[src/rtl/instr_fetch_if.sv]
// Instruction-memory read port between the fetch sequencer (master) and memory (slave).
interface instr_fetch_if;
    logic [15:0] mem_addr;
    logic        mem_rd;
    logic        mem_ready;
    logic [15:0] mem_data;

    modport master (output mem_addr, output mem_rd, input mem_ready, input mem_data);
    modport slave  (input mem_addr, input mem_rd, output mem_ready, output mem_data);
endinterface

[src/rtl/instr_fetch.sv]
// Instruction fetch sequencer: reads one word at PC, strobes it into the IR over the
// shared bus for one cycle, then advances PC. Owns PC, branch loads and timeout fault.
module instr_fetch #(
    parameter logic [15:0] RESET_PC = 16'h0000,
    parameter int unsigned TIMEOUT  = 15
) (
    input  logic          clk,
    input  logic          reset,
    input  logic          fetch_req,
    input  logic          pc_load,
    input  logic [15:0]   pc_target,
    instr_fetch_if.master mem,
    output logic [15:0]   DATA,
    output logic          bus_drive,
    output logic          IR_in,
    output logic [15:0]   pc,
    output logic          busy,
    output logic          fetch_done,
    output logic          fault
);
    typedef enum logic [1:0] {IDLE, REQ, LOAD} state_t;

    localparam logic [7:0] CNT_LAST = 8'(TIMEOUT - 1);

    state_t      state_q, state_d;
    logic [1:0]  rst_sync;
    logic        rst_n_sync;
    logic [15:0] pc_q, pc_d;
    logic [15:0] hold_q, hold_d;
    logic [7:0]  cnt_q, cnt_d;
    logic        fault_q, fault_d;

    // Assertion is immediate; release ripples through two flops before the core runs.
    always_ff @(posedge clk or negedge reset) begin
        if (!reset) rst_sync <= 2'b00;
        else        rst_sync <= {rst_sync[0], 1'b1};
    end
    assign rst_n_sync = rst_sync[1];

    always_ff @(posedge clk or negedge rst_n_sync) begin
        if (!rst_n_sync) begin
            state_q <= IDLE;
            pc_q    <= RESET_PC;
            hold_q  <= '0;
            cnt_q   <= '0;
            fault_q <= 1'b0;
        end else begin
            state_q <= state_d;
            pc_q    <= pc_d;
            hold_q  <= hold_d;
            cnt_q   <= cnt_d;
            fault_q <= fault_d;
        end
    end

    always_comb begin
        state_d = state_q;
        pc_d    = pc_q;
        hold_d  = hold_q;
        cnt_d   = cnt_q;
        fault_d = fault_q;
        case (state_q)
            IDLE: begin
                if (pc_load) begin
                    pc_d = pc_target;
                end else if (fetch_req) begin
                    fault_d = 1'b0;
                    cnt_d   = '0;
                    state_d = REQ;
                end
            end
            REQ: begin
                // cnt_q counts non-ready cycles already spent, so the last allowed one is TIMEOUT-1
                if (mem.mem_ready) begin
                    hold_d  = mem.mem_data;
                    state_d = LOAD;
                end else if (cnt_q == CNT_LAST) begin
                    fault_d = 1'b1;
                    state_d = IDLE;
                end else begin
                    cnt_d = cnt_q + 8'd1;
                end
            end
            LOAD: begin
                pc_d    = pc_q + 16'd1;
                state_d = IDLE;
            end
            default: state_d = IDLE;
        endcase
    end

    assign mem.mem_addr = pc_q;
    assign mem.mem_rd   = (state_q == REQ);
    assign bus_drive    = (state_q == LOAD);
    assign IR_in        = (state_q == LOAD);
    assign fetch_done   = (state_q == LOAD);
    assign DATA         = bus_drive ? hold_q : 16'h0000;
    assign pc           = pc_q;
    assign busy         = (state_q != IDLE);
    assign fault        = fault_q;
endmodule

[src/flat_wrapper.sv]
// flat-port wrapper written by rule: the top's interface ports become plain ports
module instr_fetch_flat 
#(
    parameter logic [15:0] RESET_PC = 16'h0000,
    parameter int unsigned TIMEOUT  = 15
)
  (clk, reset, fetch_req, pc_load, pc_target, DATA, bus_drive, IR_in, pc, busy, fetch_done, fault, mem_mem_addr, mem_mem_rd, mem_mem_ready, mem_mem_data);
  instr_fetch_if mem_i ();
  input  logic clk;
  input  logic reset;
  input  logic fetch_req;
  input  logic pc_load;
  input  logic [15:0] pc_target;
  output logic [15:0] DATA;
  output logic bus_drive;
  output logic IR_in;
  output logic [15:0] pc;
  output logic busy;
  output logic fetch_done;
  output logic fault;
  output wire logic [$bits(mem_i.mem_addr)-1:0] mem_mem_addr;
  output wire logic [$bits(mem_i.mem_rd)-1:0] mem_mem_rd;
  input wire logic [$bits(mem_i.mem_ready)-1:0] mem_mem_ready;
  input wire logic [$bits(mem_i.mem_data)-1:0] mem_mem_data;
  assign mem_mem_addr = mem_i.mem_addr;
  assign mem_mem_rd = mem_i.mem_rd;
  assign mem_i.mem_ready = mem_mem_ready;
  assign mem_i.mem_data = mem_mem_data;
  instr_fetch #(.RESET_PC(RESET_PC), .TIMEOUT(TIMEOUT)) u_core (.clk(clk), .reset(reset), .fetch_req(fetch_req), .pc_load(pc_load), .pc_target(pc_target), .mem(mem_i), .DATA(DATA), .bus_drive(bus_drive), .IR_in(IR_in), .pc(pc), .busy(busy), .fetch_done(fetch_done), .fault(fault));
endmodule
[config.mk]
export PLATFORM = ihp-sg13g2
export DESIGN_NAME = instr_fetch_flat
export DESIGN_NICKNAME = d
export VERILOG_FILES = /design/src/rtl/instr_fetch_if.sv /design/src/rtl/instr_fetch.sv /design/src/flat_wrapper.sv
export SDC_FILE = /design/constraint.sdc
export NUM_CORES = 1
export LEC_CHECK = 0
export BUFFER_PORTS_ARGS = -buffer_cell sg13g2_buf_2
export CAP_MARGIN = 20
export CORE_MARGIN = 20
export CORE_UTILIZATION = 52
export CTS_CLUSTER_DIAMETER = 120
export CTS_CLUSTER_SIZE = 5
export DETAILED_ROUTE_END_ITERATION = 10
export GPL_TIMING_DRIVEN = 0
export PLACE_DENSITY_LB_ADDON = 0.2
export SETUP_SLACK_MARGIN = 0.3
export SYNTH_ARGS = -nofsm -noshare
export SYNTH_HDL_FRONTEND = slang
export SYNTH_SLANG_ARGS = --single-unit
[constraint.sdc]
create_clock -name clk -period 1.7 [get_ports clk]
set_clock_uncertainty 0.2 [all_clocks]
set_input_delay 0.085 -clock clk [delete_from_list [all_inputs] [get_ports clk]]
set_output_delay 0.085 -clock clk [all_outputs]
set_load 0.05 [all_outputs]
Word level (Yosys, flattened, before mapping)
Index checks and enable logic that the tools add are counted.
{"block": "totals", "reg_bits": 45, "output_inout_bits": 54}
{"block": "op_classes", "n_eq_ne": 10, "muxes": 18, "add_sub_neg": 2, "n_reduce_logical": 9}
{"op": "two-way mux 16 bit", "count": 2}
{"op": "two-way mux 8 bit", "count": 4}
{"op": "one-hot mux 16 bit (2 select lines)", "count": 1}
{"op": "adder 16 x 1 -> 16 bit (second input constant)", "count": 1}
{"op": "one-hot mux 8 bit (2 select lines)", "count": 1}
{"op": "!= test 2 bit (second input constant)", "count": 5}
{"op": "AND reduction 5 bit", "count": 2}
{"op": "adder 8 x 1 -> 8 bit (second input constant)", "count": 1}
{"op": "== test 8 x 4 -> 1 bit (second input constant)", "count": 1}
{"op": "two-way mux 2 bit", "count": 4}
{"op": "nonzero test 2 bit", "count": 3}
{"op": "two-way mux 1 bit", "count": 4}
{"op": "one-hot mux 2 bit (2 select lines)", "count": 1}
{"op": "AND reduction 2 bit", "count": 2}
{"op": "!= test 3 x 1 -> 1 bit (second input constant)", "count": 1}
{"op": "AND reduction 3 bit", "count": 1}
{"op": "== test 2 x 1 -> 1 bit (second input constant)", "count": 1}
{"op": "== test 2 bit (second input constant)", "count": 1}
{"op": "logical NOT 2 bit", "count": 1}
{"op": "!= test 2 x 1 -> 1 bit (second input constant)", "count": 1}
{"op": "one-hot mux 1 bit (2 select lines)", "count": 1}

Logic depth before layout (Yosys ltp)
Gate-level depths: netlist of run 1.
{"block": "logic_depth", "depth_word": 4, "depth_mapped": 6}

Worst setup path before layout of run 1
OpenSTA, ideal clock, no wires.
{"block": "synth_timing", "path_kind": "reg-to-reg", "start": "register u_core.pc_q[5], in the netlist u_core.mem.mem_addr[5]", "end": "register u_core.pc_q[14], in the netlist u_core.mem.mem_addr[14]", "t_arrival_ns": 1.135, "setup_time_ns": 0.119, "path_stages_with_launch": 5, "n_path_buf": 0, "slack_ns": 0.246, "synth_period_minus_slack_ns": 1.454, "path_cell_list": "dfrbpq_1 nand4_1 nor4_2 mux2_2 nand2_1"}
{"block": "synth_via", "elab_chain_cells": 2}
{"element": "start: declaration", "line": "instr_fetch.sv:28", "text": "logic [15:0] pc_q, pc_d;"}
{"element": "start signal: assignment", "line": "instr_fetch.sv:49", "text": "pc_q <= pc_d;"}
{"element": "adder 16 x 1 -> 16 bit", "line": "instr_fetch.sv:85", "text": "pc_d = pc_q + 16'd1;"}
{"element": "one-hot mux 16 bit (2 select lines)", "line": "instr_fetch.sv:62", "text": "case (state_q)"}
Every way passes these cells.
A chain may end at the register's enable or synchronous reset.

Worst setup path in the final report of run 1
{"block": "layout_timing", "start": "register u_core.state_q[0]", "end": "output DATA[3]"}
{"block": "layout_via", "elab_chain_cells": 2}
{"element": "start: declaration", "line": "instr_fetch.sv:25", "text": "state_t state_q, state_d;"}
{"element": "start signal: assignment", "line": "instr_fetch.sv:48", "text": "state_q <= state_d;"}
{"element": "== test 2 bit", "line": "instr_fetch.sv:94", "text": "assign bus_drive = (state_q == LOAD);"}
{"element": "two-way mux 16 bit", "line": "instr_fetch.sv:97", "text": "assign DATA = bus_drive ? hold_q : 16'h0000;"}
{"element": "end: declaration", "line": "flat_wrapper.sv:14", "text": "output logic [15:0] DATA;"}
Every way passes these cells.

==> metrics.txt, run 1 <==
# TYPE chip_impl_metric gauge
chip_impl_metric{name="dr_vias",unit=""} 2848
chip_impl_metric{name="cap_violations",unit=""} 0
chip_impl_info{name="cts_tree",value="done"} 1
chip_impl_metric{name="nets",unit=""} 504
chip_impl_info{name="kind_of_end_point_of_the_critical_path",value="output port"} 1
chip_impl_metric{name="num_tap_cells",unit=""} 0
chip_impl_metric{name="placement.io_buffers",unit=""} 89
chip_impl_metric{name="vias_in_the_first_global_route",unit=""} 2736
chip_impl_metric{name="avgRoutedWirePerCell",unit="um"} 28.21
chip_impl_metric{name="period_needed",unit="ns"} 1.435
chip_impl_metric{name="synthXorXnorAreaFrac",unit=""} 0
chip_impl_metric{name="grt_first_pass_wirelength",unit="um"} 19400
chip_impl_metric{name="syn_area_per_cell",unit="um^2"} 16.26
chip_impl_metric{name="die_outline_area",unit="um^2"} 18240
chip_impl_metric{name="max_fanout_violation_count",unit=""} 0
chip_impl_metric{name="power.density",unit="nW/um^2"} 557.7
chip_impl_metric{name="io_pins",unit=""} 91
chip_impl_info{name="timing_worst_setup_path_type",value="reg2out"} 1
chip_impl_metric{name="fill_cells",unit=""} 295
chip_impl_metric{name="hold_viol_final",unit=""} 0
chip_impl_metric{name="placement_rows",unit=""} 24
chip_impl_metric{name="synth-seq-area-share",unit=""} 0.4691
chip_impl_metric{name="routed_wl",unit="um"} 13260
chip_impl_metric{name="die_outline_width",unit="um"} 135.1
chip_impl_metric{name="hold_path_depth",unit=""} 0
chip_impl_info{name="hold_class",value="reg2reg"} 1
chip_impl_info{name="hold_path_end",value="u_core.rst_sync[1]"} 1
chip_impl_metric{name="die_y",unit="um"} 135.1
chip_impl_info{name="status",value="complete, no violations"} 1
chip_impl_info{name="timing.rr.start",value="u_core.mem.mem_addr[0]"} 1
chip_impl_metric{name="cts-root-to-sink-buffers",unit=""} 2
chip_impl_metric{name="power.static_leakage",unit="nW"} 167.6
chip_impl_metric{name="grt_overflow",unit=""} 0
chip_impl_metric{name="slew_violations",unit=""} 0
chip_impl_metric{name="final-setup-viol-count",unit=""} 0
chip_impl_metric{name="synth_mux_area_frac",unit=""} 0.09306
chip_impl_metric{name="setup.reg_to_reg.worst_slack",unit="ns"} 0.34
chip_impl_info{name="synth.largest_area_cell",value="sg13g2_dfrbpq_1"} 1
chip_impl_metric{name="floorplan.initialDensity",unit=""} 0.5478
chip_impl_metric{name="antenna_cells_inserted",unit=""} 0
chip_impl_metric{name="initial_antenna_violation_count",unit=""} 0
chip_impl_metric{name="cts_buffers",unit=""} 9
chip_impl_info{name="synth_top_cells_by_area",value="sg13g2_dfrbpq_1, sg13g2_mux2_1, sg13g2_o21ai_1"} 1
chip_impl_metric{name="drt_iter0_markers",unit=""} 274
chip_impl_metric{name="syn_inst",unit=""} 289
chip_impl_metric{name="synth_warnings",unit=""} 1
chip_impl_metric{name="grt_use_total",unit=""} 0.09733
chip_impl_info{name="worst_setup_path_start_kind",value="flop"} 1
chip_impl_info{name="post-synth-top-count-cell",value="sg13g2_dfrbpq_1"} 1
chip_impl_info{name="timing.hold.worst.start",value="u_core.rst_sync[0]"} 1
chip_impl_metric{name="grt_start_max_net_pins",unit=""} 9
chip_impl_info{name="clk_root_buffer_cell",value="sg13g2_buf_4"} 1
chip_impl_metric{name="fmaxAchievable",unit="MHz"} 696.9
chip_impl_metric{name="sink_count",unit=""} 45
chip_impl_metric{name="synth_cell_type_count",unit=""} 33
chip_impl_metric{name="ir_worst_vdd",unit="V"} 0.006832
chip_impl_metric{name="slew_headroom",unit=""} 0.8545
chip_impl_metric{name="first_pass_iters",unit=""} 4
chip_impl_metric{name="worstRegToRegCells",unit=""} 7
chip_impl_info{name="crit-reg2reg-capture",value="u_core.mem.mem_addr[14]"} 1
chip_impl_metric{name="synth_simple_gate_area_frac",unit=""} 0.2440
chip_impl_metric{name="area_share_of_the_leading_cell_type_in_the_synthesized_netlist",unit=""} 0.4691
chip_impl_metric{name="worst-path-max-fanout",unit=""} 8
chip_impl_info{name="synthTopCellsByCount",value="sg13g2_dfrbpq_1, sg13g2_buf_1, sg13g2_mux2_1"} 1
chip_impl_metric{name="final_period_util",unit=""} 0.8440
chip_impl_info{name="synthFlopType",value="sg13g2_dfrbpq_1"} 1
chip_impl_info{name="grt_setup_unrepaired",value="yes"} 1
chip_impl_metric{name="post-route-drc-count",unit=""} 0
chip_impl_metric{name="synth_area",unit="um^2"} 4699
chip_impl_metric{name="report.power.total",unit="W"} 0.003996
chip_impl_metric{name="final_layout_size_suffix_gt1_frac",unit=""} 0.3170
chip_impl_metric{name="synth_compound_area_frac",unit=""} 0.1092
chip_impl_metric{name="floorplan.core_area",unit="um^2"} 8578
chip_impl_metric{name="globalplace.congestion",unit=""} 0.5213
chip_impl_metric{name="antenna_violating_nets_post_route",unit=""} 0
chip_impl_metric{name="dp_hpwl",unit="um"} 8618
chip_impl_metric{name="clock_transition_at_path_regs",unit="ns"} 0.05
chip_impl_metric{name="tightest_slew",unit="ns"} 0.3649
chip_impl_metric{name="setup_total_negative_slack",unit="ns"} 0
chip_impl_metric{name="synth.ff_latch_count",unit=""} 45
chip_impl_metric{name="synth_fp_nets",unit=""} 326
chip_impl_metric{name="arrival_time_of_data_at_the_critical_path_endpoint",unit="ns"} 1.15
chip_impl_metric{name="finish.utilization",unit=""} 0.8352
chip_impl_metric{name="clkLatencyLatePin",unit="ns"} 0.23
chip_impl_info{name="dominant_combinational_cell_family_by_area_after_synthesis",value="simple AND/OR/NAND/NOR gates"} 1
chip_impl_metric{name="required",unit="ns"} 1.41
chip_impl_metric{name="h-tree-depth",unit=""} 3
chip_impl_metric{name="flow.area_growth_from_synthesis",unit="%"} 52.47
chip_impl_metric{name="vias_per_cell",unit=""} 6.060
flip-flops by register name, summed over array words and instances, names as in the netlist:
| signal | flops |
|---|---|
| u_core.cnt_q | 8 |
| u_core.hold_q | 16 |
| u_core.mem.mem_addr | 16 |
| u_core.state_q | 2 |
| u_core.fault | 1 |
| u_core.rst_sync | 2 |
worst max-delay path by stage:
stage	start	end	slack, ns	cells after the start
floorplan	u_core.mem.mem_addr[9]	u_core.mem.mem_addr[14]	0.30	4
global placement	u_core.rst_sync[1]	u_core.mem.mem_addr[3]	0.08	0
detailed placement	u_core.state_q[0]	DATA[0]	0.04	8
CTS	u_core.state_q[0]	DATA[0]	0.29	8
global route	u_core.state_q[0]	DATA[3]	0.22	8
finish	u_core.state_q[0]	DATA[3]	0.27	8
timing repair:
item                                    4_1_cts  5_1_grt
endpoints found under the setup margin       38       41
pin swaps                                     7        1
gates cloned                                  0        0
setup buffers                                12        2
hold buffers                                 36        0
hold endpoints to repair                     39        0
resized for setup                            63       25
worst max-delay path, stage by stage, from the launching register on:
cell	delay, ns
sg13g2_dfrbpq_2	0.21
sg13g2_buf_8	0.08
sg13g2_buf_16	0.07
sg13g2_nand2b_2	0.13
sg13g2_inv_4	0.06
sg13g2_buf_8	0.08
sg13g2_buf_16	0.07
sg13g2_and2_1	0.12
sg13g2_buf_8	0.10
layout by cell type (no fill, tap or decap), types with 2 or more instances in the layout:
master	n
sg13g2_buf_2	80
sg13g2_buf_1	47
sg13g2_dfrbpq_1	40
sg13g2_dlygate4sd3_1	36
sg13g2_buf_8	25
sg13g2_mux2_1	23
sg13g2_buf_4	20
sg13g2_nand2_1	19
sg13g2_o21ai_1	19
sg13g2_inv_1	15
sg13g2_nand2b_1	15
sg13g2_and2_1	13
sg13g2_nor2_1	12
sg13g2_a21oi_1	11
sg13g2_nor3_1	10
sg13g2_nand4_1	8
sg13g2_nand3_1	8
sg13g2_a22oi_1	7
sg13g2_a221oi_1	7
sg13g2_or2_1	5
sg13g2_nor2b_1	5
sg13g2_a21o_1	5
sg13g2_dfrbpq_2	5
sg13g2_and2_2	4
sg13g2_or3_1	4
sg13g2_buf_16	4
sg13g2_nor3_2	3
sg13g2_nor4_1	3
sg13g2_and4_1	3
sg13g2_nor2_2	2
sg13g2_nand3b_1	2
sg13g2_or4_1	2
cells by family (layout without fill, tap and decap cells):
family | count (synthesis) | count (layout)
buffers and inverters | 48 | 229
AND/OR/NAND/NOR | 122 | 122
multiplexers | 24 | 24
other | 1 | 1
flip-flops | 45 | 45
AO/OA/AOI/OAI | 49 | 49
report_power, final:
group	switching [W]	internal, W	total (W)
logic	0.000897	0.000652	0.00155
clock network	0.000239	0.000213	0.000453
registers	0.000171	0.00182	0.00199
total	0.00131	0.00269	0.00400
cell type report:
| cell class | count | area, um^2 | area share |
|---|---|---|---|
| flip-flops and latches | 45 | 2214 | 0.3089 |
| inverters | 14 | 83.46 | 0.01165 |
| clock inverters | 3 | 16.33 | 0.002279 |
| clock buffers | 11 | 145.2 | 0.02026 |
| multi-input cells | 195 | 2128 | 0.2970 |
| plain buffers | 34 | 386.5 | 0.05394 |
| repair buffers | 167 | 2185 | 0.3049 |
| tie cells | 1 | 7.258 | 0.001013 |
through the flow:
step	setup WS [ns]	instance area, um^2	hold slack [ns]	instances
2_1_floorplan	0.3009	4710	-0.01799	289
4_1_cts	0.2896	7014	0.004490	468
3_5_place_dp	0.04470	5721	-0.007718	406
3_3_place_gp	0.08138	5518	-0.01559	378
6_report	0.2652	7165	0.003407	470
5_1_grt	0.2156	7165	0.009115	470
per-layer routing:
metal / global-route usage / routed length [um] / vias up
Metal5: 0 / 10 / -
Metal3: 0.1299 / 5068 / 130
Metal2: 0.2754 / 7379 / 1328
Metal1: - / - / 1388
Metal4: 0.003148 / 801 / 2
No activity file was read; power rests on OpenSTA's default activity.
==> run 2: changes to the inputs <==
--- a/config.mk
+++ b/config.mk
@@ -8,7 +8,7 @@
 export BUFFER_PORTS_ARGS = -buffer_cell sg13g2_buf_2
 export CAP_MARGIN = 20
 export CORE_MARGIN = 20
-export CORE_UTILIZATION = 52
+export CORE_UTILIZATION = 47
 export CTS_CLUSTER_DIAMETER = 120
 export CTS_CLUSTER_SIZE = 5
 export DETAILED_ROUTE_END_ITERATION = 10
==> constraint.sdc (replaced) <==
create_clock -name clk -period 1.2 [get_ports clk]
set_clock_uncertainty 0.2 [all_clocks]
set_input_delay 0.06 -clock clk [delete_from_list [all_inputs] [get_ports clk]]
set_output_delay 0.06 -clock clk [all_outputs]
set_load 0.05 [all_outputs]
==> run 2 against run 1 <==
Effect of this change:
- the run now fails in global routing (5_1_grt)
- synthesized cell count is the same
- area after synthesis is the same
==> metrics.txt, run 2 <==
# TYPE chip_impl_metric gauge
chip_impl_info{name="clk_root_buffer_cell",value="sg13g2_buf_4"} 1
chip_impl_metric{name="placement_rows",unit=""} 25
chip_impl_metric{name="synth.ff_latch_count",unit=""} 45
chip_impl_metric{name="sink_count",unit=""} 45
chip_impl_metric{name="placement.io_buffers",unit=""} 89
chip_impl_info{name="synthFlopType",value="sg13g2_dfrbpq_1"} 1
chip_impl_info{name="stop_stage",value="global routing (5_1_grt)"} 1
chip_impl_metric{name="syn_inst",unit=""} 289
chip_impl_info{name="synthTopCellsByCount",value="sg13g2_dfrbpq_1, sg13g2_buf_1, sg13g2_mux2_1"} 1
chip_impl_metric{name="grt_start_max_net_pins",unit=""} 9
chip_impl_info{name="grt_worst_setup_endpoint",value="DATA[6]"} 1
chip_impl_info{name="error_message",value="[ERROR DPL-0038] Utilization greater than 100%, impossible to legalize"} 1
chip_impl_info{name="worstEndpointType",value="output port"} 1
chip_impl_metric{name="dp_hpwl",unit="um"} 8938
chip_impl_metric{name="floorplan.initialDensity",unit=""} 0.5005
chip_impl_info{name="synth.largest_area_cell",value="sg13g2_dfrbpq_1"} 1
chip_impl_metric{name="cts_buffers",unit=""} 9
chip_impl_metric{name="die_outline_width",unit="um"} 140.0
chip_impl_info{name="status",value="did not finish"} 1
chip_impl_metric{name="synth_fp_nets",unit=""} 326
chip_impl_metric{name="area_share_of_the_leading_cell_type_in_the_synthesized_netlist",unit=""} 0.4691
chip_impl_metric{name="synth-seq-area-share",unit=""} 0.4691
chip_impl_metric{name="synth_cell_type_count",unit=""} 33
chip_impl_metric{name="io_pins",unit=""} 91
chip_impl_metric{name="h-tree-depth",unit=""} 3
chip_impl_metric{name="postPlaceCellArea",unit="um^2"} 6060
chip_impl_info{name="synth_top_cells_by_area",value="sg13g2_dfrbpq_1, sg13g2_mux2_1, sg13g2_o21ai_1"} 1
chip_impl_metric{name="die_y",unit="um"} 140.0
chip_impl_metric{name="globalplace.congestion",unit=""} 0.5319
chip_impl_metric{name="synth_area",unit="um^2"} 4699
chip_impl_metric{name="cts-root-to-sink-buffers",unit=""} 2
chip_impl_metric{name="place_ws",unit="ns"} -0.4523
chip_impl_info{name="post-synth-top-count-cell",value="sg13g2_dfrbpq_1"} 1
chip_impl_metric{name="syn_area_per_cell",unit="um^2"} 16.26
chip_impl_metric{name="synth_warnings",unit=""} 1
## run 2: cell families after synthesis
| kind of cell | share of synthesized area |
|---|---|
| flops | 0.4691 |
| other cells | 0.001544 |
| mux | 0.09306 |
| simple gates | 0.2440 |
| buf+inv | 0.08302 |
| compound gates | 0.1092 |
## run 2: per-stage QoR
step           setup TNS (ns)  cells
2_1_floorplan         -0.6063    289
3_5_place_dp           -12.75    406
4_1_cts                -5.019    494
3_3_place_gp          -0.7215    378
## run 2: repair_timing
item,in CTS
hold buffers,35
pin swaps,27
setup buffers,37
hold endpoints to repair,38
resized for setup,220
endpoints found under the setup margin,127
==> run 3: changes to the inputs <==
--- a/config.mk
+++ b/config.mk
@@ -8,13 +8,10 @@
 export BUFFER_PORTS_ARGS = -buffer_cell sg13g2_buf_2
 export CAP_MARGIN = 20
 export CORE_MARGIN = 20
-export CORE_UTILIZATION = 47
-export CTS_CLUSTER_DIAMETER = 120
-export CTS_CLUSTER_SIZE = 5
+export CORE_UTILIZATION = 40
 export DETAILED_ROUTE_END_ITERATION = 10
 export GPL_TIMING_DRIVEN = 0
-export PLACE_DENSITY_LB_ADDON = 0.2
-export SETUP_SLACK_MARGIN = 0.3
+export PLACE_DENSITY_LB_ADDON = 0.15
 export SYNTH_ARGS = -nofsm -noshare
 export SYNTH_HDL_FRONTEND = slang
 export SYNTH_SLANG_ARGS = --single-unit
==> constraint.sdc (replaced) <==
create_clock -name clk -period 1.55 [get_ports clk]
set_clock_uncertainty 0.2 [all_clocks]
set_input_delay 0.0775 -clock clk [delete_from_list [all_inputs] [get_ports clk]]
set_output_delay 0.0775 -clock clk [all_outputs]
set_load 0.05 [all_outputs]
==> run 3 against run 2 <==
Effect of this change:
- the run now ends clean
==> metrics.txt, run 3 (same netlist as run 1, synthesis figures left out) <==
# TYPE chip_impl_metric gauge
chip_impl_info{name="status",value="complete, no violations"} 1
chip_impl_metric{name="worstSetupPathDepth",unit=""} 5
chip_impl_metric{name="period_needed",unit="ns"} 1.484
chip_impl_metric{name="vias_in_the_first_global_route",unit=""} 2681
chip_impl_metric{name="dr_vias",unit=""} 2589
chip_impl_metric{name="initial_antenna_violation_count",unit=""} 0
chip_impl_metric{name="route.metal4.wl",unit="um"} 340
chip_impl_metric{name="fill_cells",unit=""} 609
chip_impl_metric{name="hold_path_depth",unit=""} 2
chip_impl_metric{name="required",unit="ns"} 1.46
chip_impl_metric{name="die_outline_width",unit="um"} 148.4
chip_impl_metric{name="tightest_slew",unit="ns"} 0.3673
chip_impl_metric{name="cts_buffers",unit=""} 9
chip_impl_metric{name="final_period_util",unit=""} 0.9572
chip_impl_metric{name="ir_worst_vdd",unit="V"} 0.01130
chip_impl_metric{name="net_sw_power",unit="W"} 0.001358
chip_impl_metric{name="flow.area_growth_from_synthesis",unit="%"} 42.66
chip_impl_info{name="kind_of_end_point_of_the_critical_path",value="flop"} 1
chip_impl_metric{name="antenna_cells_inserted",unit=""} 0
chip_impl_metric{name="clkLatencyLatePin",unit="ns"} 0.23
chip_impl_metric{name="path_buf_inv",unit=""} 1
chip_impl_metric{name="report.power.total",unit="W"} 0.004184
chip_impl_metric{name="routed_wl",unit="um"} 11730
chip_impl_metric{name="grt_overflow",unit=""} 0
chip_impl_metric{name="worst-path-max-fanout",unit=""} 8
chip_impl_metric{name="power.density",unit="nW/um^2"} 624.1
chip_impl_metric{name="slew_violations",unit=""} 0
chip_impl_info{name="cts_tree",value="done"} 1
chip_impl_metric{name="postPlaceCellArea",unit="um^2"} 5703
chip_impl_metric{name="cpPeakStageDelay",unit="ns"} 0.31
chip_impl_metric{name="num_tap_cells",unit=""} 0
chip_impl_metric{name="avgRoutedWirePerCell",unit="um"} 25.55
chip_impl_metric{name="die_y",unit="um"} 148.4
chip_impl_metric{name="slew_headroom",unit=""} 0.8535
chip_impl_metric{name="first_pass_iters",unit=""} 4
chip_impl_metric{name="hold_viol_final",unit=""} 0
chip_impl_metric{name="dr_wl_metal3",unit="um"} 5131
chip_impl_metric{name="grt_first_pass_wirelength",unit="um"} 17700
chip_impl_info{name="critical_path.top_delay_family",value="simple AND/OR/NAND/NOR gates"} 1
chip_impl_metric{name="max_fanout_violation_count",unit=""} 0
chip_impl_metric{name="antenna_violating_nets_post_route",unit=""} 0
chip_impl_metric{name="clock_power_share",unit=""} 0.115
chip_impl_metric{name="placement_rows",unit=""} 27
chip_impl_metric{name="wirelength_metal2",unit="um"} 6257
chip_impl_metric{name="final_cell_count_no_fill",unit=""} 459
chip_impl_metric{name="floorplan.core_area",unit="um^2"} 11020
chip_impl_metric{name="finish.utilization",unit=""} 0.6082
chip_impl_info{name="leading_cell_type_in_the_layout_fill_and_taps_excluded",value="sg13g2_buf_2"} 1
chip_impl_info{name="hold_class",value="reg2reg"} 1
chip_impl_metric{name="power.static_leakage",unit="nW"} 317.4
chip_impl_metric{name="io_pins",unit=""} 91
chip_impl_metric{name="globalplace.congestion",unit=""} 0.5167
chip_impl_metric{name="worstRegToRegCells",unit=""} 5
chip_impl_metric{name="grt_start_max_net_pins",unit=""} 9
chip_impl_metric{name="clock_transition_at_path_regs",unit="ns"} 0.05
chip_impl_metric{name="nets",unit=""} 495
chip_impl_metric{name="h-tree-depth",unit=""} 3
chip_impl_info{name="crit_chain",value="buf_1 > nand4_1 > nor4_2 > mux2_2 > nand2_1"} 1
chip_impl_info{name="timing_worst_setup_path_type",value="reg2reg"} 1
chip_impl_metric{name="cts-root-to-sink-buffers",unit=""} 2
chip_impl_metric{name="floorplan.initialDensity",unit=""} 0.4263
chip_impl_metric{name="final-setup-viol-count",unit=""} 0
chip_impl_metric{name="post-route-cell-area",unit="um^2"} 6704
chip_impl_metric{name="seq_power_share",unit=""} 0.516
chip_impl_metric{name="comb_power_share",unit=""} 0.369
chip_impl_metric{name="sink_count",unit=""} 45
chip_impl_metric{name="final.hold.worst_slack",unit="ns"} 0.09808
chip_impl_metric{name="internal-power",unit="W"} 0.002826
chip_impl_metric{name="die_outline_area",unit="um^2"} 22020
chip_impl_metric{name="dp_hpwl",unit="um"} 8748
chip_impl_metric{name="placement.io_buffers",unit=""} 89
chip_impl_metric{name="vias_per_cell",unit=""} 5.641
chip_impl_metric{name="fmaxAchievable",unit="MHz"} 674.0
chip_impl_info{name="worst_setup_path_start_kind",value="flop"} 1
chip_impl_metric{name="dp_cells",unit=""} 405
chip_impl_metric{name="post-route-drc-count",unit=""} 0
chip_impl_info{name="critical_path.slowest_cell",value="sg13g2_nand4_1"} 1
chip_impl_metric{name="cap_violations",unit=""} 0
chip_impl_metric{name="arrival_time_of_data_at_the_critical_path_endpoint",unit="ns"} 1.39
chip_impl_info{name="clk_root_buffer_cell",value="sg13g2_buf_4"} 1
chip_impl_metric{name="grt_use_total",unit=""} 0.07097
chip_impl_metric{name="switching_share",unit=""} 0.3246
chip_impl_metric{name="final_layout_size_suffix_gt1_frac",unit=""} 0.2767
chip_impl_metric{name="drt_iter0_markers",unit=""} 120
chip_impl_info{name="layout_common_cells",value="sg13g2_buf_2, sg13g2_buf_1, sg13g2_dfrbpq_1, sg13g2_dlygate4sd3_1, sg13g2_buf_4"} 1
[run 3: worst paths after layout]
path                                   startpoint                      end  slack (ns)
min in group asynchronous                   reset       u_core.rst_sync[1]        0.19
min                                  u_core.fault             u_core.fault         0.1
min reg2reg                          u_core.fault             u_core.fault         0.1
max                        u_core.mem.mem_addr[9]  u_core.mem.mem_addr[14]        0.07
max reg2reg                u_core.mem.mem_addr[9]  u_core.mem.mem_addr[14]        0.07
max in group asynchronous      u_core.rst_sync[1]        u_core.hold_q[15]        0.34
[run 3: final cells by class]
cell class,instances,area [um^2],share of cell area
Buffer,34,326.6,0.04871
Clock buffer,9,130.6,0.01949
Clock inverter,3,16.33,0.002436
Inverter,14,79.83,0.01191
Multi-Input combinational cell,195,2105,0.3139
Sequential cell,45,2205,0.3288
Tie cell,1,7.258,0.001083
Timing Repair Buffer,158,1834,0.2736
[run 3: worst register-to-register path: stages (launching register included)]
cell and delay (ns):
sg13g2_dfrbpq_1 0.20, sg13g2_buf_1 0.18, sg13g2_nand4_1 0.31, sg13g2_nor4_2 0.22, sg13g2_mux2_2 0.22, sg13g2_nand2_1 0.04
[run 3: metrics by stage]
step | setup slack, ns | setup TNS (ns)
final | 0.06633 | 0
after global routing | -0.003390 | -0.007398
after CTS | 0.009447 | 0
after detailed placement | -0.1434 | -1.509
after global placement | -0.1063 | -4.425
after floorplan | 0.09551 | 0
[run 3: timing repair]
| action | in CTS | in global routing |
|---|---|---|
| hold buffers | 37 | 1 |
| gates cloned | 0 | 0 |
| setup buffers | 3 | 2 |
| endpoints found under the setup margin | 26 | 28 |
| pin swaps | 0 | 1 |
| hold endpoints to repair | 40 | 1 |
| resized for setup | 20 | 17 |
[run 3: power groups by stage]
stage	clock network (W)	logic (W)	registers, W
final	0.000483	0.00154	0.00216
after global routing	0.000527	0.00165	0.00219
after detailed placement	0	0.00144	0.00218
after CTS	0.000496	0.00153	0.00216
after floorplan	0	0.000803	0.00236
after global placement	0	0.00133	0.00221
[run 3: metal layers]
layer	GRT usage	share of wire
Metal4	0	0.029
Metal5	0	0
Metal2	0.1815	0.53
Metal3	0.1110	0.44
==> run 4: changes to the inputs <==
--- a/config.mk
+++ b/config.mk
@@ -8,7 +8,7 @@
 export BUFFER_PORTS_ARGS = -buffer_cell sg13g2_buf_2
 export CAP_MARGIN = 20
 export CORE_MARGIN = 20
-export CORE_UTILIZATION = 40
+export CORE_UTILIZATION = 45
 export DETAILED_ROUTE_END_ITERATION = 10
 export GPL_TIMING_DRIVEN = 0
 export PLACE_DENSITY_LB_ADDON = 0.15
==> run 4 against run 3 <==
Effect of this change:
- the flow now finishes with violations (negative hold slack)
- count of clock-buffer cells in the layout stayed put
- cell area increased by 0.62%
- die area down 8.2%
- hold slack lost 0.10 ns
- power grew 0.69%
- global-route usage grew 0.99 points
- register-to-register slack improved by 0.03 ns
- first-iteration DRC count is 15% lower
- maximum frequency grew 0.41%
- worst setup slack better by 0.0061 ns
- utilization grew 6.6 points
- critical path type is now reg2out
- highest routed layer unchanged
==> metrics.txt, run 4 (same netlist as run 1, synthesis figures left out) <==
# TYPE chip_impl_metric gauge
chip_impl_metric{name="final-setup-viol-count",unit=""} 0
chip_impl_metric{name="grt_first_pass_wirelength",unit="um"} 18140
chip_impl_metric{name="clock_transition_at_path_regs",unit="ns"} 0.04
chip_impl_info{name="layout_common_cells",value="sg13g2_buf_2, sg13g2_buf_1, sg13g2_dfrbpq_1, sg13g2_dlygate4sd3_1, sg13g2_mux2_1"} 1
chip_impl_metric{name="antenna_violating_nets_post_route",unit=""} 0
chip_impl_metric{name="period_needed",unit="ns"} 1.478
chip_impl_metric{name="cts-root-to-sink-buffers",unit=""} 2
chip_impl_metric{name="required",unit="ns"} 1.27
chip_impl_info{name="crit-reg2reg-capture",value="u_core.mem.mem_addr[14]"} 1
chip_impl_metric{name="die_y",unit="um"} 142.2
chip_impl_metric{name="avgRoutedWirePerCell",unit="um"} 26.04
chip_impl_info{name="worst_setup_path_startpoint",value="u_core.state_q[0]"} 1
chip_impl_info{name="leading_cell_type_in_the_layout_fill_and_taps_excluded",value="sg13g2_buf_2"} 1
chip_impl_metric{name="cts_buffers",unit=""} 9
chip_impl_metric{name="final_cell_count_no_fill",unit=""} 460
chip_impl_metric{name="fill_cells",unit=""} 499
chip_impl_info{name="cts_tree",value="done"} 1
chip_impl_metric{name="power.density",unit="nW/um^2"} 624.5
chip_impl_info{name="status",value="finished with violations"} 1
chip_impl_metric{name="hold_path_depth",unit=""} 0
chip_impl_metric{name="floorplan.initialDensity",unit=""} 0.4699
chip_impl_metric{name="dr_vias",unit=""} 2560
chip_impl_info{name="violations",value="negative hold slack"} 1
chip_impl_metric{name="fmaxAchievable",unit="MHz"} 676.8
chip_impl_metric{name="placement_rows",unit=""} 26
chip_impl_metric{name="num_tap_cells",unit=""} 0
chip_impl_metric{name="final_critical_path_setup_slack",unit="ns"} 0.07239
chip_impl_metric{name="arrival_time_of_data_at_the_critical_path_endpoint",unit="ns"} 1.20
chip_impl_metric{name="finish.utilization",unit=""} 0.6745
chip_impl_info{name="hold_class",value="reg2reg"} 1
chip_impl_metric{name="io_pins",unit=""} 91
chip_impl_metric{name="slew_headroom",unit=""} 0.8662
chip_impl_metric{name="antenna_cells_inserted",unit=""} 0
chip_impl_metric{name="die_outline_area",unit="um^2"} 20220
chip_impl_metric{name="grt_overflow",unit=""} 0
chip_impl_metric{name="hold_viol_final",unit=""} 1
chip_impl_metric{name="floorplan.core_area",unit="um^2"} 10000
chip_impl_info{name="timing_worst_setup_path_type",value="reg2out"} 1
chip_impl_info{name="clk_root_buffer_cell",value="sg13g2_buf_4"} 1
chip_impl_metric{name="seq_area",unit="um^2"} 2206
chip_impl_metric{name="routed_wl",unit="um"} 11980
chip_impl_metric{name="setup.reg_to_reg.worst_slack",unit="ns"} 0.10
chip_impl_metric{name="nets",unit=""} 496
chip_impl_metric{name="slew_violations",unit=""} 0
chip_impl_metric{name="final_layout_size_suffix_gt1_frac",unit=""} 0.2761
chip_impl_info{name="grt_setup_unrepaired",value="yes"} 1
chip_impl_metric{name="grt_use_total",unit=""} 0.08086
chip_impl_metric{name="area_of_combinational_cells_with_multiple_inputs",unit="um^2"} 2116
chip_impl_metric{name="clkLatencyLatePin",unit="ns"} 0.23
chip_impl_metric{name="dp_hpwl",unit="um"} 8793
chip_impl_metric{name="dr_wl_metal3",unit="um"} 5012
chip_impl_metric{name="initial_antenna_violation_count",unit=""} 0
chip_impl_metric{name="setup_total_negative_slack",unit="ns"} 0
chip_impl_metric{name="power.static_leakage",unit="nW"} 256.8
chip_impl_metric{name="final_period_util",unit=""} 0.9533
chip_impl_info{name="worst_setup_path_start_kind",value="flop"} 1
chip_impl_metric{name="dp_cells",unit=""} 405
chip_impl_metric{name="place_ws",unit="ns"} -0.1273
chip_impl_metric{name="final.hold.worst_slack",unit="ns"} -0.003537
chip_impl_metric{name="h-tree-depth",unit=""} 3
chip_impl_metric{name="vias_in_the_first_global_route",unit=""} 2660
chip_impl_metric{name="post-route-drc-count",unit=""} 0
chip_impl_metric{name="first_pass_iters",unit=""} 4
chip_impl_metric{name="flow.area_growth_from_synthesis",unit="%"} 43.55
chip_impl_metric{name="worstRegToRegCells",unit=""} 7
chip_impl_metric{name="worst-path-max-fanout",unit=""} 8
chip_impl_metric{name="tightest_slew",unit="ns"} 0.3356
chip_impl_info{name="crit_path_end",value="DATA[14]"} 1
chip_impl_metric{name="drt_iter0_markers",unit=""} 102
chip_impl_metric{name="die_outline_width",unit="um"} 142.2
chip_impl_metric{name="globalplace.congestion",unit=""} 0.5212
chip_impl_metric{name="wirelength_metal2",unit="um"} 6695
chip_impl_metric{name="placement.io_buffers",unit=""} 89
chip_impl_info{name="kind_of_end_point_of_the_critical_path",value="output port"} 1
chip_impl_metric{name="max_fanout_violation_count",unit=""} 0
chip_impl_metric{name="route.metal4.wl",unit="um"} 272
chip_impl_metric{name="sink_count",unit=""} 45
chip_impl_info{name="timing.rr.start",value="u_core.mem.mem_addr[0]"} 1
chip_impl_metric{name="cap_violations",unit=""} 0
chip_impl_metric{name="grt_start_max_net_pins",unit=""} 9
chip_impl_metric{name="vias_per_cell",unit=""} 5.565
chip_impl_metric{name="ir_worst_vdd",unit="V"} 0.006488
-- run 4: cell count changes in the layout (fill, tap and decap cells not counted), sizes merged --
cell	change
dlygate4sd3	-1
buf	+2
-- run 4: final cells by class --
cell class,instances,share of cell area
flip-flops and latches,45,0.3271
repair buffers,159,0.2784
clock inverters,3,0.002421
tie cells,1,0.001076
plain buffers,34,0.04626
inverters,14,0.01183
clock buffers,9,0.01937
multi-input cells,195,0.3136
-- run 4: critical path: stages, from the launching register on --
cell and delay, ns:
sg13g2_dfrbpq_2 0.19, sg13g2_buf_2 0.10, sg13g2_buf_4 0.10, sg13g2_nand2b_2 0.12, sg13g2_inv_2 0.05, sg13g2_buf_2 0.08, sg13g2_buf_4 0.10, sg13g2_and2_1 0.12
sg13g2_buf_8 0.10
-- run 4: how the worst min path moves through the flow --
| stage | to | slack, ns | startpoint |
|---|---|---|---|
| after global routing | u_core.rst_sync[1] | 0.006 | u_core.rst_sync[0] |
| final | u_core.rst_sync[1] | -0.004 | u_core.rst_sync[0] |
| after global placement | u_core.rst_sync[1] | -0.02 | u_core.rst_sync[0] |
| after detailed placement | u_core.rst_sync[1] | -0.01 | u_core.rst_sync[0] |
| after CTS | u_core.rst_sync[1] | 0.0006 | u_core.rst_sync[0] |
| after floorplan | u_core.rst_sync[0] | -0.03 | reset |
-- run 4: power breakdown --
group | internal, W | total [W] | switching [W]
combinational | 0.000622 | 0.00156 | 0.000941
sequential | 0.00199 | 0.00217 | 0.000175
clock | 0.000219 | 0.000482 | 0.000262
-- run 4: routing by layer --
metal	share of wire	GRT usage	vias to the layer above
Metal1	-	-	1365
Metal2	0.56	0.2206	1155
Metal3	0.42	0.1159	40
Metal4	0.023	0	0
Metal5	0	0	-
-- run 4: through the flow --
stage | power, W | cell area [um^2]
floorplan | 0.003164 | 4699
global placement | 0.003540 | 5507
detailed placement | 0.003617 | 5703
CTS | 0.004180 | 6592
global route | 0.004389 | 6746
finish | 0.004213 | 6746
-- run 4: repair_timing --
action                                 CTS  global route
setup endpoints to repair               24            31
endpoints found under the hold margin   39             0
pin swaps                                0             2
hold buffers                            36             0
resized for setup                       19            24
setup buffers                            8             0
